`config.mk`:
```
export PLATFORM = ihp-sg13g2
export DESIGN_NAME = cursor_renderer
export DESIGN_NICKNAME = d
export VERILOG_FILES = /design/src/rtl/cursor_renderer.sv
export SDC_FILE = /design/constraint.sdc
export NUM_CORES = 1
export LEC_CHECK = 0
export BUFFER_PORTS_ARGS = -buffer_cell sg13g2_buf_2
export CAP_MARGIN = 25
export CORE_MARGIN = 18
export CORE_UTILIZATION = 60
export DETAILED_ROUTE_END_ITERATION = 10
export PLACE_DENSITY = 0.84
export SYNTH_ARGS = -nofsm -noshare
export SYNTH_HDL_FRONTEND = slang
export SYNTH_SLANG_ARGS = --single-unit
```
`constraint.sdc`:
```
create_clock -name clk -period 4.2 [get_ports clk]
set_input_delay 0.21 -clock clk [delete_from_list [all_inputs] [get_ports clk]]
set_output_delay 0.21 -clock clk [all_outputs]
set_load 0.005 [all_outputs]
```
`src/rtl/cursor_renderer.sv`:
```
// SVGA raster source with a cursor box painted over a background pixel stream.
// Cursor moves are queued through a valid/ready handshake and applied between frames.
module cursor_renderer #(
  parameter int         H_ACTIVE    = 800,
  parameter int         H_FP        = 40,
  parameter int         H_SYNC      = 128,
  parameter int         H_BP        = 88,
  parameter int         V_ACTIVE    = 600,
  parameter int         V_FP        = 1,
  parameter int         V_SYNC      = 4,
  parameter int         V_BP        = 23,
  parameter int         CURSOR_SIZE = 4,
  parameter logic [9:0] CURSOR_R    = 10'h3FF,
  parameter logic [9:0] CURSOR_G    = 10'h000,
  parameter logic [9:0] CURSOR_B    = 10'h000
) (
  input  logic        clk,
  input  logic        rst,
  input  logic [12:0] i_pos_x,
  input  logic [12:0] i_pos_y,
  input  logic        i_pos_valid,
  output logic        o_pos_ready,
  input  logic        i_cursor_en,
  input  logic [9:0]  i_R,
  input  logic [9:0]  i_G,
  input  logic [9:0]  i_B,
  output logic [12:0] o_X_pos,
  output logic [12:0] o_Y_pos,
  output logic        o_frame_start,
  output logic [9:0]  o_R,
  output logic [9:0]  o_G,
  output logic [9:0]  o_B,
  output logic        o_hsync,
  output logic        o_vsync,
  output logic        o_blank_n
);

  localparam int H_TOTAL = H_ACTIVE + H_FP + H_SYNC + H_BP;
  localparam int V_TOTAL = V_ACTIVE + V_FP + V_SYNC + V_BP;

  localparam logic [12:0] H_LAST   = 13'(H_TOTAL - 1);
  localparam logic [12:0] V_LAST   = 13'(V_TOTAL - 1);
  localparam logic [12:0] H_ACT    = 13'(H_ACTIVE);
  localparam logic [12:0] V_ACT    = 13'(V_ACTIVE);
  localparam logic [12:0] V_APPLY  = 13'(V_ACTIVE - 1);
  localparam logic [12:0] HS_START = 13'(H_ACTIVE + H_FP);
  localparam logic [12:0] HS_END   = 13'(H_ACTIVE + H_FP + H_SYNC);
  localparam logic [12:0] VS_START = 13'(V_ACTIVE + V_FP);
  localparam logic [12:0] VS_END   = 13'(V_ACTIVE + V_FP + V_SYNC);
  localparam logic [12:0] BOX      = 13'(CURSOR_SIZE);
  localparam logic [12:0] X_MAX    = 13'(H_ACTIVE - CURSOR_SIZE - 3);
  localparam logic [12:0] Y_MAX    = 13'(V_ACTIVE - CURSOR_SIZE - 2);

  logic [12:0] h_cnt, v_cnt;
  logic [12:0] cur_x, cur_y;
  logic [12:0] pend_x, pend_y;
  logic [12:0] clamp_x, clamp_y;
  logic        pend_valid;
  logic        line_end, frame_end, apply_cycle, pos_xfer;
  logic        active, hsync_d, vsync_d, hit;

  assign line_end  = (h_cnt == H_LAST);
  assign frame_end = (v_cnt == V_LAST);

  always_ff @(posedge clk or negedge rst) begin
    if (!rst) begin
      h_cnt <= '0;
      v_cnt <= '0;
    end else if (line_end) begin
      h_cnt <= '0;
      v_cnt <= frame_end ? 13'd0 : v_cnt + 13'd1;
    end else begin
      h_cnt <= h_cnt + 13'd1;
    end
  end

  assign o_X_pos       = h_cnt;
  assign o_Y_pos       = v_cnt;
  assign o_frame_start = (h_cnt == 13'd0) && (v_cnt == 13'd0);

  assign active  = (h_cnt < H_ACT) && (v_cnt < V_ACT);
  assign hsync_d = (h_cnt >= HS_START) && (h_cnt < HS_END);
  assign vsync_d = (v_cnt >= VS_START) && (v_cnt < VS_END);

  // Box occupies cur+1 .. cur+CURSOR_SIZE on both axes, matching the detector.
  assign hit = active && i_cursor_en &&
               (cur_x < h_cnt) && (h_cnt <= cur_x + BOX) &&
               (cur_y < v_cnt) && (v_cnt <= cur_y + BOX);

  always_ff @(posedge clk or negedge rst) begin
    if (!rst) begin
      o_R       <= '0;
      o_G       <= '0;
      o_B       <= '0;
      o_hsync   <= 1'b0;
      o_vsync   <= 1'b0;
      o_blank_n <= 1'b0;
    end else begin
      o_hsync   <= hsync_d;
      o_vsync   <= vsync_d;
      o_blank_n <= active;
      if (hit) begin
        o_R <= CURSOR_R;
        o_G <= CURSOR_G;
        o_B <= CURSOR_B;
      end else if (active) begin
        o_R <= i_R;
        o_G <= i_G;
        o_B <= i_B;
      end else begin
        o_R <= '0;
        o_G <= '0;
        o_B <= '0;
      end
    end
  end

  assign clamp_x     = (i_pos_x > X_MAX) ? X_MAX : i_pos_x;
  assign clamp_y     = (i_pos_y > Y_MAX) ? Y_MAX : i_pos_y;
  assign o_pos_ready = ~pend_valid;
  assign pos_xfer    = i_pos_valid && o_pos_ready;
  assign apply_cycle = line_end && (v_cnt == V_APPLY);

  // A transfer needs an empty pending slot, so capture and apply never collide.
  always_ff @(posedge clk or negedge rst) begin
    if (!rst) begin
      pend_x     <= '0;
      pend_y     <= '0;
      pend_valid <= 1'b0;
      cur_x      <= H_ACT;
      cur_y      <= V_ACT;
    end else if (pos_xfer) begin
      pend_x     <= clamp_x;
      pend_y     <= clamp_y;
      pend_valid <= 1'b1;
    end else if (apply_cycle && pend_valid) begin
      cur_x      <= pend_x;
      cur_y      <= pend_y;
      pend_valid <= 1'b0;
    end
  end

endmodule

```
==> qor.tcl, run 1 <==
set qor(finalClockSkew_ns) 0.01131
set qor(yosysTopAreaCellShare_pct) 47.74
set qor(gp_congestion) 0.5484
set qor(synth-warning-count) 1
set qor(grt_pass1_wl_mm) 31.16
set qor(grt_max_degree) 17
set qor(r2r_start) {o_X_pos[2]}
set qor(post_detailed_route_count_of_antenna_violating_nets) 0
set qor(drv_fanout) 1
set qor(post_cts_setup_buffer_count) 0
set qor(seq_area_frac_synth_pct) 47.74
set qor(insertion_delay_of_the_later_clocked_pin_in_the_worst_skew_pair_ns) 0.34
set qor(post-route-period-util_pct) 51.80
set qor(clk_transition_reported_paths_ns) 0.04
set qor(timing.critical_path.mode_cell) {sg13g2_buf_1}
set qor(critical_path.max_fanout) 8
set qor(route.metal3.wl_mm) 9.393
set qor(power.clock.fraction_pct) 28.5
set qor(synth_most_common_cell) {sg13g2_dfrbpq_1}
set qor(cts_tree) {built}
set qor(diode_insertion_count_for_antenna_repair) 0
set qor(crit_path_top_delay_cell) {sg13g2_dfrbpq_1}
set qor(min_from) {i_B[3]}
set qor(first_global_vias) 4933
set qor(worstHoldPathCells) 3
set qor(maxCapViolations) 0
set qor(global_route.usage.metal2_pct) 23.36
set qor(postSynthAreaPerCell_um2) 15.60
set qor(htree_levels) 4
set qor(ir_drop_mv) 2.706
set qor(ys_seq_elements) 100
set qor(rows) 34
set qor(gr-usage-all-layers_pct) 9.534
set qor(power.switching_w) 0.0002661
set qor(synth.net_count) 718
set qor(power.internal_w) 0.001597
set qor(die_area_um2) 27820
set qor(setup_viol) 0
set qor(core-area_um2) 16720
set qor(drive_gt1_share_pct) 17.84
set qor(grt-ovfl-total) 0
set qor(route.vias.total) 5066
set qor(ys_top_cells_by_count) {sg13g2_dfrbpq_1, sg13g2_nand2_1, sg13g2_a21oi_1}
set qor(syn_area_um2) 10260
set qor(final_hold_viol_count) 0
set qor(timing.critical_path.to_type) {flip-flop}
set qor(slew_headroom_pct) 83.10
set qor(timing.critical_path.cells) {nand3_1 -> nor3_2 -> and4_1 -> and2_1 -> and4_1 -> buf_1 -> buf_1 -> buf_1 -> mux2_1}
set qor(switching_share_pct) 14.28
set qor(gr-max-usage-layer) {Metal2}
set qor(violations) {max-fanout violations}
set qor(floorplan.tapcells) 0
set qor(fin_tns_setup_ns) 0
set qor(hold-worst-slack_ns) 0.02413
set qor(clock_sinks) 100
set qor(crit_path_max_cell_delay_ns) 0.27
set qor(synth_ff_type) {sg13g2_dfrbpq_1}
set qor(final_nets) 863
set qor(rsz0062_at_grt) {false}
set qor(cts_resized) 0
set qor(syn-instance-count) 658
set qor(portBuffers) 120
set qor(drc_errors) 0
set qor(power.density_cell_area_nw_per_um2) 159.1
set qor(leakage_power_summed_over_all_cells_nw) 385.6
set qor(average_vias_per_placed_instance) 6.231
set qor(pwr-share-comb_pct) 3.1
set qor(max_clock_freq_mhz) 459.7
set qor(initial_utilization_pct) 61.38
set qor(wire_per_inst_um) 24.13
set qor(pwr-share-seq_pct) 68.4
set qor(filler_cell_count) 780
set qor(reg2reg_to) {cur_x[3]}
set qor(critical_path.startpoint_type) {flip-flop}
set qor(worst_ep_required_time_ns) 4.42
set qor(setup.reg_to_reg.worst_slack_ns) 2.02
set qor(finalMaxSlewViolations) 0
set qor(die_width_um) 166.8
set qor(wl_metal4_mm) 1.077
set qor(floorplan.io_pins) 121
set qor(antenna_found_initial) 0
set qor(r2r.worst_path.cells) 9
set qor(die_height_um) 166.8
set qor(root_buffer) {sg13g2_buf_4}
set qor(netlist_top_cells_area) {sg13g2_dfrbpq_1, sg13g2_a21oi_1, sg13g2_nand2_1}
set qor(dr.first_iter.drc_count) 433
set qor(synth_cell_type_count) 35
set qor(tightest_slew_ns) 0.4237
set qor(wirelength_mm) 19.62
set qor(area_delta_synth_final_pct) 14.16
set qor(status) {complete, but fails checks}
set qor(path_class) {reg2reg}
set qor(worst_hold_path_type) {in2reg}
set qor(final_core_utilization_pct) 70.08
set qor(clockBufferDepth) 2
set qor(dp_hpwl_mm) 15.78
set qor(period_needed_ns) 2.176
set qor(holdPathEnd) {o_B[3]}
set qor(drt_pre_antenna_iters) 4
set qor(worst_ep_arrival_time_ns) 2.40
set qor(globalRoutemetal3Util_pct) 15.44
set qor(groute.layer.metal4.usage_pct) 0.2936
set qor(drt-metal2-wl_mm) 9.138
set qor(yosysTopAreaCell) {sg13g2_dfrbpq_1}
set qor(cts_made_buffers) 17
[critical path: cells and delay by family, from the launching register on]
family / cells / cell delay, ns
AND/OR/NAND/NOR: 5 / 1.08
multiplexers: 1 / 0.19
buffers and inverters: 3 / 0.50
flip-flops: 1 / 0.27
[layer usage]
metal	vias to the layer above	share of wire, %
Metal5	-	0.041
Metal4	2	5.5
Metal3	180	48
Metal2	2286	47
Metal1	2598	-
[kinds of logic (layout without fill, tap and decap cells)]
| logic type | Yosys count | after routing | synth area share [%] |
|---|---|---|---|
| AO/OA/AOI/OAI | 151 | 151 | 14.61 |
| buffers and inverters | 107 | 262 | 8.134 |
| XOR/XNOR | 44 | 44 | 6.224 |
| AND/OR/NAND/NOR | 247 | 247 | 21.70 |
| flip-flops | 100 | 100 | 47.74 |
| multiplexers | 9 | 9 | 1.591 |
[power by group through the flow]
stage	sequential, W	clock, W	combinational [W]
CTS	0.00128	0.000543	0.0000565
detailed placement	0.00129	0	0.0000562
floorplan	0.00129	0	0.00000762
finish	0.00128	0.000531	0.0000569
global route	0.00127	0.000580	0.0000634
global placement	0.00129	0	0.0000542
[cell usage in the layout (no fill, tap or decap), types with 27 or more instances in the layout]
cell type	netlist	layout
sg13g2_o21ai_1	49	49
sg13g2_inv_1	53	65
sg13g2_nor2_1	42	42
sg13g2_dfrbpq_1	100	100
sg13g2_buf_1	23	58
sg13g2_buf_2	23	120
sg13g2_xnor2_1	30	30
sg13g2_a22oi_1	27	27
sg13g2_a21oi_1	57	57
sg13g2_nand2_1	66	66
[through the flow]
step / cell area (µm²) / setup slack [ns] / total power, W / std cells
finish: 11720 / 2.024 / 0.001864 / 813
CTS: 11680 / 2.043 / 0.001875 / 811
floorplan: 10260 / 2.531 / 0.001298 / 658
global placement: 11230 / 2.109 / 0.001343 / 782
detailed placement: 11230 / 2.051 / 0.001345 / 782
global route: 11720 / 1.866 / 0.001919 / 813
[flip-flops by register name (all words and copies together), names as in the netlist]
name	cells
o_blank_n	1
cur_x	10
pend_y	10
o_G	10
o_hsync	1
o_Y_pos	13
o_X_pos	13
pend_valid	1
o_B	10
o_vsync	1
o_R	10
pend_x	10
cur_y	10
[worst max-delay path by stage]
stage / slack, ns / start / end / cells past startpoint
2_1_floorplan: 2.53 / o_X_pos[7] / o_Y_pos[12] / 11
3_3_place_gp: 2.11 / o_X_pos[2] / cur_x[3] / 9
3_5_place_dp: 2.05 / o_X_pos[2] / cur_x[0] / 9
4_1_cts: 2.04 / o_X_pos[2] / cur_x[0] / 9
5_1_grt: 1.87 / o_X_pos[2] / cur_x[3] / 9
6_report: 2.02 / o_X_pos[2] / cur_x[3] / 9
[layout make-up]
type / count / area [µm²] / area share [%]
clock buffer: 17 / 391.9 / 3.345
sequential: 100 / 4899 / 41.82
inverter: 53 / 288.5 / 2.462
timing repair buffer: 180 / 1542 / 13.16
multi-input combinational: 451 / 4529 / 38.66
clock inverter: 12 / 65.32 / 0.5575
[repair_timing]
| action | CTS | global route |
|---|---|---|
| endpoints found under the hold margin | 0 | 2 |
| hold buffers | 0 | 2 |
| endpoints found under the setup margin | 0 | 0 |
Note: power is estimated with default switching activity, not from simulation.
==> inputs of run 2 (changes only) <==
CORE_UTILIZATION = 56   (was 60)
PLACE_DENSITY = 0.78   (was 0.84)
clock period = 2.3 ns   (was 4.2 ns; I/O delays follow)
==> run 2 against run 1 <==
The flow still finishes with violations (max-fanout violations); combinational power grew to 2.8 times the previous value; clock power up 86%; final cell count up 6.5%; global-route usage increased by 0.45 points; clock skew shrank 0.0051 ns; critical path depth rose by 1; setup slack worse by 1.7 ns; largest power group unchanged.
==> qor.tcl, run 2 (same netlist as run 1, synthesis figures left out) <==
set qor(slew_headroom_pct) 82.02 ;# was 83.10%
set qor(area_delta_synth_final_pct) 22.44 ;# was 14.16%
set qor(period_needed_ns) 2.018 ;# was 2.176 ns
set qor(finalMaxSlewViolations) 0 ;# unchanged
set qor(cts_tree) {built} ;# unchanged
set qor(route.vias.total) 5262 ;# was 5,066
set qor(first_global_vias) 5233 ;# was 4,933
set qor(critical_path.startpoint_type) {flip-flop} ;# unchanged
set qor(violations) {max-fanout violations} ;# unchanged
set qor(setup.worst_path.start) {cur_x[4]} ;# was o_X_pos[2]
set qor(drv_fanout) 1 ;# unchanged
set qor(dp_hpwl_mm) 15.76 ;# was 15.78 mm
set qor(clock_sinks) 100 ;# unchanged
set qor(layout.area.seq_um2) 4899 ;# unchanged
set qor(dr.first_iter.drc_count) 268 ;# was 433
set qor(final_hold_viol_count) 0 ;# unchanged
set qor(tightest_slew_ns) 0.4509 ;# was 0.4237 ns
set qor(multi_input_area_um2) 4529 ;# unchanged
set qor(rows) 35 ;# was 34
set qor(wirelength_mm) 21.46 ;# was 19.62 mm
set qor(status) {complete, but fails checks} ;# unchanged
set qor(fin_tns_setup_ns) 0 ;# unchanged
set qor(insertion_delay_of_the_later_clocked_pin_in_the_worst_skew_pair_ns) 0.34 ;# about the same
set qor(die_area_um2) 29370 ;# was 27,820 µm²
set qor(ir_drop_mv) 2.703 ;# was 2.706 mV
set qor(critical_path.max_fanout) 8 ;# unchanged
set qor(htree_levels) 4 ;# unchanged
set qor(finalClockSkew_ns) 0.006241 ;# was 0.01131 ns
set qor(post-route-period-util_pct) 87.75 ;# was 51.80%
set qor(root_buffer) {sg13g2_buf_4} ;# unchanged
set qor(setup.reg_to_reg.worst_slack_ns) 0.28 ;# was 2.02 ns
set qor(wire_per_inst_um) 24.78 ;# was 24.13 µm
set qor(final_nets) 916 ;# was 863
set qor(grt_pass1_wl_mm) 33.91 ;# was 31.16 mm
set qor(clk_transition_reported_paths_ns) 0.04 ;# about the same
set qor(worst_hold_path_type) {in2reg} ;# unchanged
set qor(average_vias_per_placed_instance) 6.076 ;# was 6.231
set qor(cts_made_buffers) 17 ;# unchanged
set qor(clockBufferDepth) 2 ;# unchanged
set qor(post_detailed_route_count_of_antenna_violating_nets) 0 ;# unchanged
set qor(post_cts_setup_buffer_count) 0 ;# unchanged
set qor(cts_resized) 0 ;# unchanged
set qor(gr-usage-all-layers_pct) 9.983 ;# was 9.534%
set qor(portBuffers) 120 ;# unchanged
set qor(setup_viol) 0 ;# unchanged
set qor(worst_ep_arrival_time_ns) 2.23 ;# was 2.40 ns
set qor(drive_gt1_share_pct) 16.86 ;# was 17.84%
set qor(filler_cell_count) 794 ;# was 780
set qor(grt_max_degree) 17 ;# unchanged
set qor(r2r_start) {cur_x[4]} ;# was o_X_pos[2]
set qor(floorplan.tapcells) 0 ;# unchanged
set qor(leakage_power_summed_over_all_cells_nw) 423.7 ;# was 385.6 nW
set qor(power.density_cell_area_nw_per_um2) 276.8 ;# was 159.1 nW/µm²
set qor(core-area_um2) 17840 ;# was 16,720 µm²
set qor(layout_setup_ws_ns) 0.2817 ;# was 2.024 ns
set qor(worst_ep_required_time_ns) 2.51 ;# was 4.42 ns
set qor(path_class) {reg2reg} ;# unchanged
set qor(layout_commonest_cell) {sg13g2_buf_2} ;# unchanged
set qor(max_clock_freq_mhz) 495.5 ;# was 459.7 MHz
set qor(worstSetupEndpoint) {o_B[9]} ;# was cur_x[3]
set qor(antenna_found_initial) 0 ;# unchanged
set qor(reg2reg_to) {o_B[9]} ;# was cur_x[3]
set qor(drt_pre_antenna_iters) 4 ;# unchanged
set qor(die_width_um) 171.4 ;# was 166.8 µm
set qor(floorplan.io_pins) 121 ;# unchanged
set qor(diode_insertion_count_for_antenna_repair) 0 ;# unchanged
set qor(gp_congestion) 0.5138 ;# was 0.5484
set qor(grt-ovfl-total) 0 ;# unchanged
set qor(dpl_worst_slack_ns) 0.3335 ;# was 2.051 ns
set qor(layout_common_cells) {sg13g2_buf_2, sg13g2_dfrbpq_1, sg13g2_nand2_1} ;# unchanged
set qor(drc_errors) 0 ;# unchanged
set qor(rsz0062_at_grt) {false} ;# unchanged
set qor(die_height_um) 171.4 ;# was 166.8 µm
set qor(initial_utilization_pct) 57.51 ;# was 61.38%
set qor(r2r.worst_path.cells) 10 ;# was 9
set qor(maxCapViolations) 0 ;# unchanged
set qor(timing.critical_path.to_type) {flip-flop} ;# unchanged
-- run 2: cell types whose count changed in the layout (fill, tap and decap cells not counted) --
cell,change
sg13g2_buf_2,+1
sg13g2_dlygate4sd3_1,+51
sg13g2_buf_1,+1
-- run 2: repair_timing --
| item | CTS | global route |
|---|---|---|
| endpoints found under the setup margin | 0 | 0 |
| hold buffers | 51 | 2 |
| endpoints found under the hold margin | 50 | 1 |
-- run 2: worst max-delay path, stage by stage (launching register included) --
cell and delay [ns]:
sg13g2_dfrbpq_1 0.27, sg13g2_nand3_1 0.21, sg13g2_nor3_2 0.20, sg13g2_mux2_1 0.15
sg13g2_nand4_1 0.16, sg13g2_o21ai_1 0.13, sg13g2_a22oi_1 0.11, sg13g2_nand2b_1 0.21
sg13g2_buf_1 0.18, sg13g2_buf_1 0.18, sg13g2_a21oi_1 0.10
-- run 2: through the flow --
step	hold WS [ns]	total power (W)	std cells	instance area (µm²)	utilization [%]
2_1_floorplan	0.1967	0.002370	658	10260	-
6_report	0.08376	0.003478	866	12560	70.41
5_1_grt	0.07746	0.003577	866	12560	70.41
4_1_cts	0.01043	0.003488	864	12530	70.23
3_3_place_gp	0.2566	0.002454	784	11240	63.00
3_5_place_dp	0.2594	0.002457	784	11240	63.00
-- run 2: per-layer routing --
| metal | global-route usage, % | vias up | wire length (µm) |
|---|---|---|---|
| Metal1 | - | 2703 | - |
| Metal5 | 0 | - | 0 |
| Metal4 | 0.3114 | 0 | 815 |
| Metal2 | 24.90 | 2403 | 10640 |
| Metal3 | 15.75 | 156 | 10000 |
-- run 2: report_power, final --
| part | internal [W] | total (W) | switching [W] |
|---|---|---|---|
| Sequential | 0.00233 | 0.00233 | 0.00000471 |
| Clock | 0.000541 | 0.000986 | 0.000444 |
| Combinational | 0.0000964 | 0.000162 | 0.0000652 |
| Total | 0.00296 | 0.00348 | 0.000514 |
-- run 2: final cells by class --
type | instances | area share [%]
clock buffers | 17 | 3.119
flip-flops and latches | 100 | 38.99
multi-input cells | 451 | 36.04
repair buffers | 233 | 19.03
clock inverters | 12 | 0.5199
inverters | 53 | 2.296
-- run 2: worst min path at each step --
stage,start,to,slack [ns],depth (start not counted)
2_1_floorplan,i_B[0],o_B[0],0.20,2
3_3_place_gp,pend_y[6],cur_y[6],0.26,1
3_5_place_dp,pend_y[4],cur_y[4],0.26,1
4_1_cts,i_pos_x[9],pend_x[9],0.01,3
5_1_grt,i_pos_y[12],pend_y[9],0.08,4
6_report,i_pos_y[12],pend_y[9],0.08,4
==> inputs of run 3 (changes only) <==
CORE_UTILIZATION = 57   (was 56)
CTS_BUF_LIST = sg13g2_buf_2   (was default)
PLACE_DENSITY = 0.8   (was 0.78)
==> run 3 against run 2 <==
The flow still finishes with violations (max-fanout violations); via count up 2.6%; wire length grew 3.6%; total power down 13%.
==> qor.tcl, run 3 (same netlist as run 1, synthesis figures left out) <==
set qor(status) {complete, but fails checks} ;# unchanged
set qor(violations) {max-fanout violations} ;# unchanged
set qor(average_vias_per_placed_instance) 6.193 ;# was 6.076
set qor(root_buffer) {sg13g2_buf_2} ;# was sg13g2_buf_4
set qor(critical_path.startpoint_type) {flip-flop} ;# unchanged
set qor(clk_transition_reported_paths_ns) 0.08 ;# was 0.04 ns
set qor(core-area_um2) 17720 ;# was 17,840 µm²
set qor(maxCapViolations) 0 ;# unchanged
set qor(layout_commonest_cell) {sg13g2_buf_2} ;# unchanged
set qor(max_clock_freq_mhz) 483.8 ;# was 495.5 MHz
set qor(dp_hpwl_mm) 16.28 ;# was 15.76 mm
set qor(wl_metal4_mm) 1.238 ;# was 815 µm
set qor(drt-metal2-wl_mm) 10.95 ;# was 10.64 mm
set qor(final_hold_viol_count) 0 ;# unchanged
set qor(die_height_um) 170.2 ;# was 171.4 µm
set qor(drv_fanout) 1 ;# unchanged
set qor(timing.critical_path.to_type) {flip-flop} ;# unchanged
set qor(drive_gt1_share_pct) 17.20 ;# was 16.86%
set qor(clockBufferDepth) 2 ;# unchanged
set qor(gr-usage-all-layers_pct) 10.44 ;# was 9.983%
set qor(fin_tns_setup_ns) 0 ;# unchanged
set qor(die_width_um) 170.2 ;# was 171.4 µm
set qor(route.metal3.wl_mm) 10.03 ;# was 10.00 mm
set qor(post-route-period-util_pct) 89.86 ;# was 87.75%
set qor(slew_headroom_pct) 84.61 ;# was 82.02%
set qor(ir_drop_mv) 3.105 ;# was 2.703 mV
set qor(floorplan.tapcells) 0 ;# unchanged
set qor(finalClockSkew_ns) 0.02311 ;# was 0.006241 ns
set qor(period_needed_ns) 2.067 ;# was 2.018 ns
set qor(antenna_found_initial) 0 ;# unchanged
set qor(post_detailed_route_count_of_antenna_violating_nets) 0 ;# unchanged
set qor(setup.reg_to_reg.worst_slack_ns) 0.23 ;# was 0.28 ns
set qor(power.total_w) 0.003009 ;# was 0.003478 W
set qor(gp_congestion) 0.5148 ;# was 0.5138
set qor(die_area_um2) 28960 ;# was 29,370 µm²
set qor(grt_max_degree) 17 ;# unchanged
set qor(cts_made_buffers) 17 ;# unchanged
set qor(worst_ep_required_time_ns) 2.53 ;# was 2.51 ns
set qor(tightest_slew_ns) 0.3858 ;# was 0.4509 ns
set qor(final_nets) 922 ;# was 916
set qor(layout_common_cells) {sg13g2_buf_2, sg13g2_dfrbpq_1, sg13g2_nand2_1} ;# unchanged
set qor(area_delta_synth_final_pct) 20.88 ;# was 22.44%
set qor(leakage_power_summed_over_all_cells_nw) 413.2 ;# was 423.7 nW
set qor(diode_insertion_count_for_antenna_repair) 0 ;# unchanged
set qor(rows) 35 ;# unchanged
set qor(clock_sinks) 100 ;# unchanged
set qor(setup_viol) 0 ;# unchanged
set qor(wirelength_mm) 22.23 ;# was 21.46 mm
set qor(power.density_cell_area_nw_per_um2) 242.6 ;# was 276.8 nW/µm²
set qor(grt-ovfl-total) 0 ;# unchanged
set qor(critical_path.max_fanout) 8 ;# unchanged
set qor(finalMaxSlewViolations) 0 ;# unchanged
set qor(worst_hold_path_type) {in2reg} ;# unchanged
set qor(rsz0062_at_grt) {false} ;# unchanged
set qor(grt_pass1_wl_mm) 34.95 ;# was 33.91 mm
set qor(dr.first_iter.drc_count) 375 ;# was 268
set qor(layoutNonFillerInstCount) 872 ;# was 866
set qor(post_cts_setup_buffer_count) 0 ;# unchanged
set qor(place_inst) 787 ;# was 784
set qor(cts_tree) {built} ;# unchanged
set qor(route.vias.total) 5400 ;# was 5,262
set qor(drc_errors) 0 ;# unchanged
set qor(htree_levels) 4 ;# unchanged
set qor(wire_per_inst_um) 25.49 ;# was 24.78 µm
set qor(floorplan.io_pins) 121 ;# unchanged
set qor(portBuffers) 120 ;# unchanged
set qor(insertion_delay_of_the_later_clocked_pin_in_the_worst_skew_pair_ns) 0.36 ;# was 0.34 ns
set qor(first_global_vias) 5318 ;# was 5,233
set qor(initial_utilization_pct) 57.92 ;# was 57.51%
set qor(path_class) {reg2reg} ;# unchanged
set qor(drt_pre_antenna_iters) 5 ;# was 4
set qor(worst_ep_arrival_time_ns) 2.29 ;# was 2.23 ns
==> run 3: cell count changes in the layout (fill, tap and decap cells not counted), sizes merged <==
| cell | change |
|---|---|
| buf | +3 |
| dlygate4sd3 | +3 |
==> run 3: layout make-up <==
class / instances / area (µm²)
flip-flops and latches: 100 / 4899
clock buffers: 17 / 154.2
fillers: 823 / 5313
multi-input cells: 451 / 4529
inverters: 53 / 288.5
clock inverters: 12 / 65.32
repair buffers: 239 / 2469
==> run 3: worst paths after layout <==
kind,startpoint,to,depth (start not counted)
max in group asynchronous,rst,o_blank_n,5
min reg2reg,pend_x[8],cur_x[8],1
max,cur_x[4],o_B[3],10
max reg2reg,cur_x[4],o_B[3],10
min in group asynchronous,rst,pend_y[8],2
min,i_pos_y[10],pend_y[9],4
==> run 3: repair_timing <==
item	4_1_cts	5_1_grt
endpoints found under the hold margin	57	0
resized for setup	0	0
hold buffers	56	0
==> run 3: worst max-delay path: stages (launching register included) <==
cell and delay (ns):
sg13g2_dfrbpq_1 0.30, sg13g2_nand3_1 0.21, sg13g2_nor3_2 0.22, sg13g2_mux2_1 0.16, sg13g2_nand4_1 0.16, sg13g2_o21ai_1 0.13
sg13g2_a22oi_1 0.11, sg13g2_nand2b_1 0.20, sg13g2_buf_1 0.18, sg13g2_buf_1 0.17, sg13g2_a21oi_1 0.09
==> run 3: layer usage <==
layer	vias to the layer above	global-route usage (%)	share of wire, %
Metal5	-	0	0.054
Metal4	6	0.1734	5.6
Metal3	235	16.02	45
Metal2	2446	26.79	49
Metal1	2713	-	-
==> run 3: report_power, final <==
group | switching, W | internal, W | total [W]
sequential | 0.00000453 | 0.00230 | 0.00230
clock | 0.000380 | 0.000161 | 0.000541
combinational | 0.0000660 | 0.0000979 | 0.000164
==> run 3: through the flow <==
step	instance area, µm²	setup WS [ns]	hold slack (ns)	util, %
final	12410	0.2331	0.07141	70.02
after global routing	12410	0.06890	0.02791	70.02
after CTS	12410	0.2917	0.04014	70.02
after detailed placement	11270	0.3141	0.2611	63.62
after global placement	11270	0.4394	0.2574	63.62
after floorplan	10260	0.6308	0.1967	-
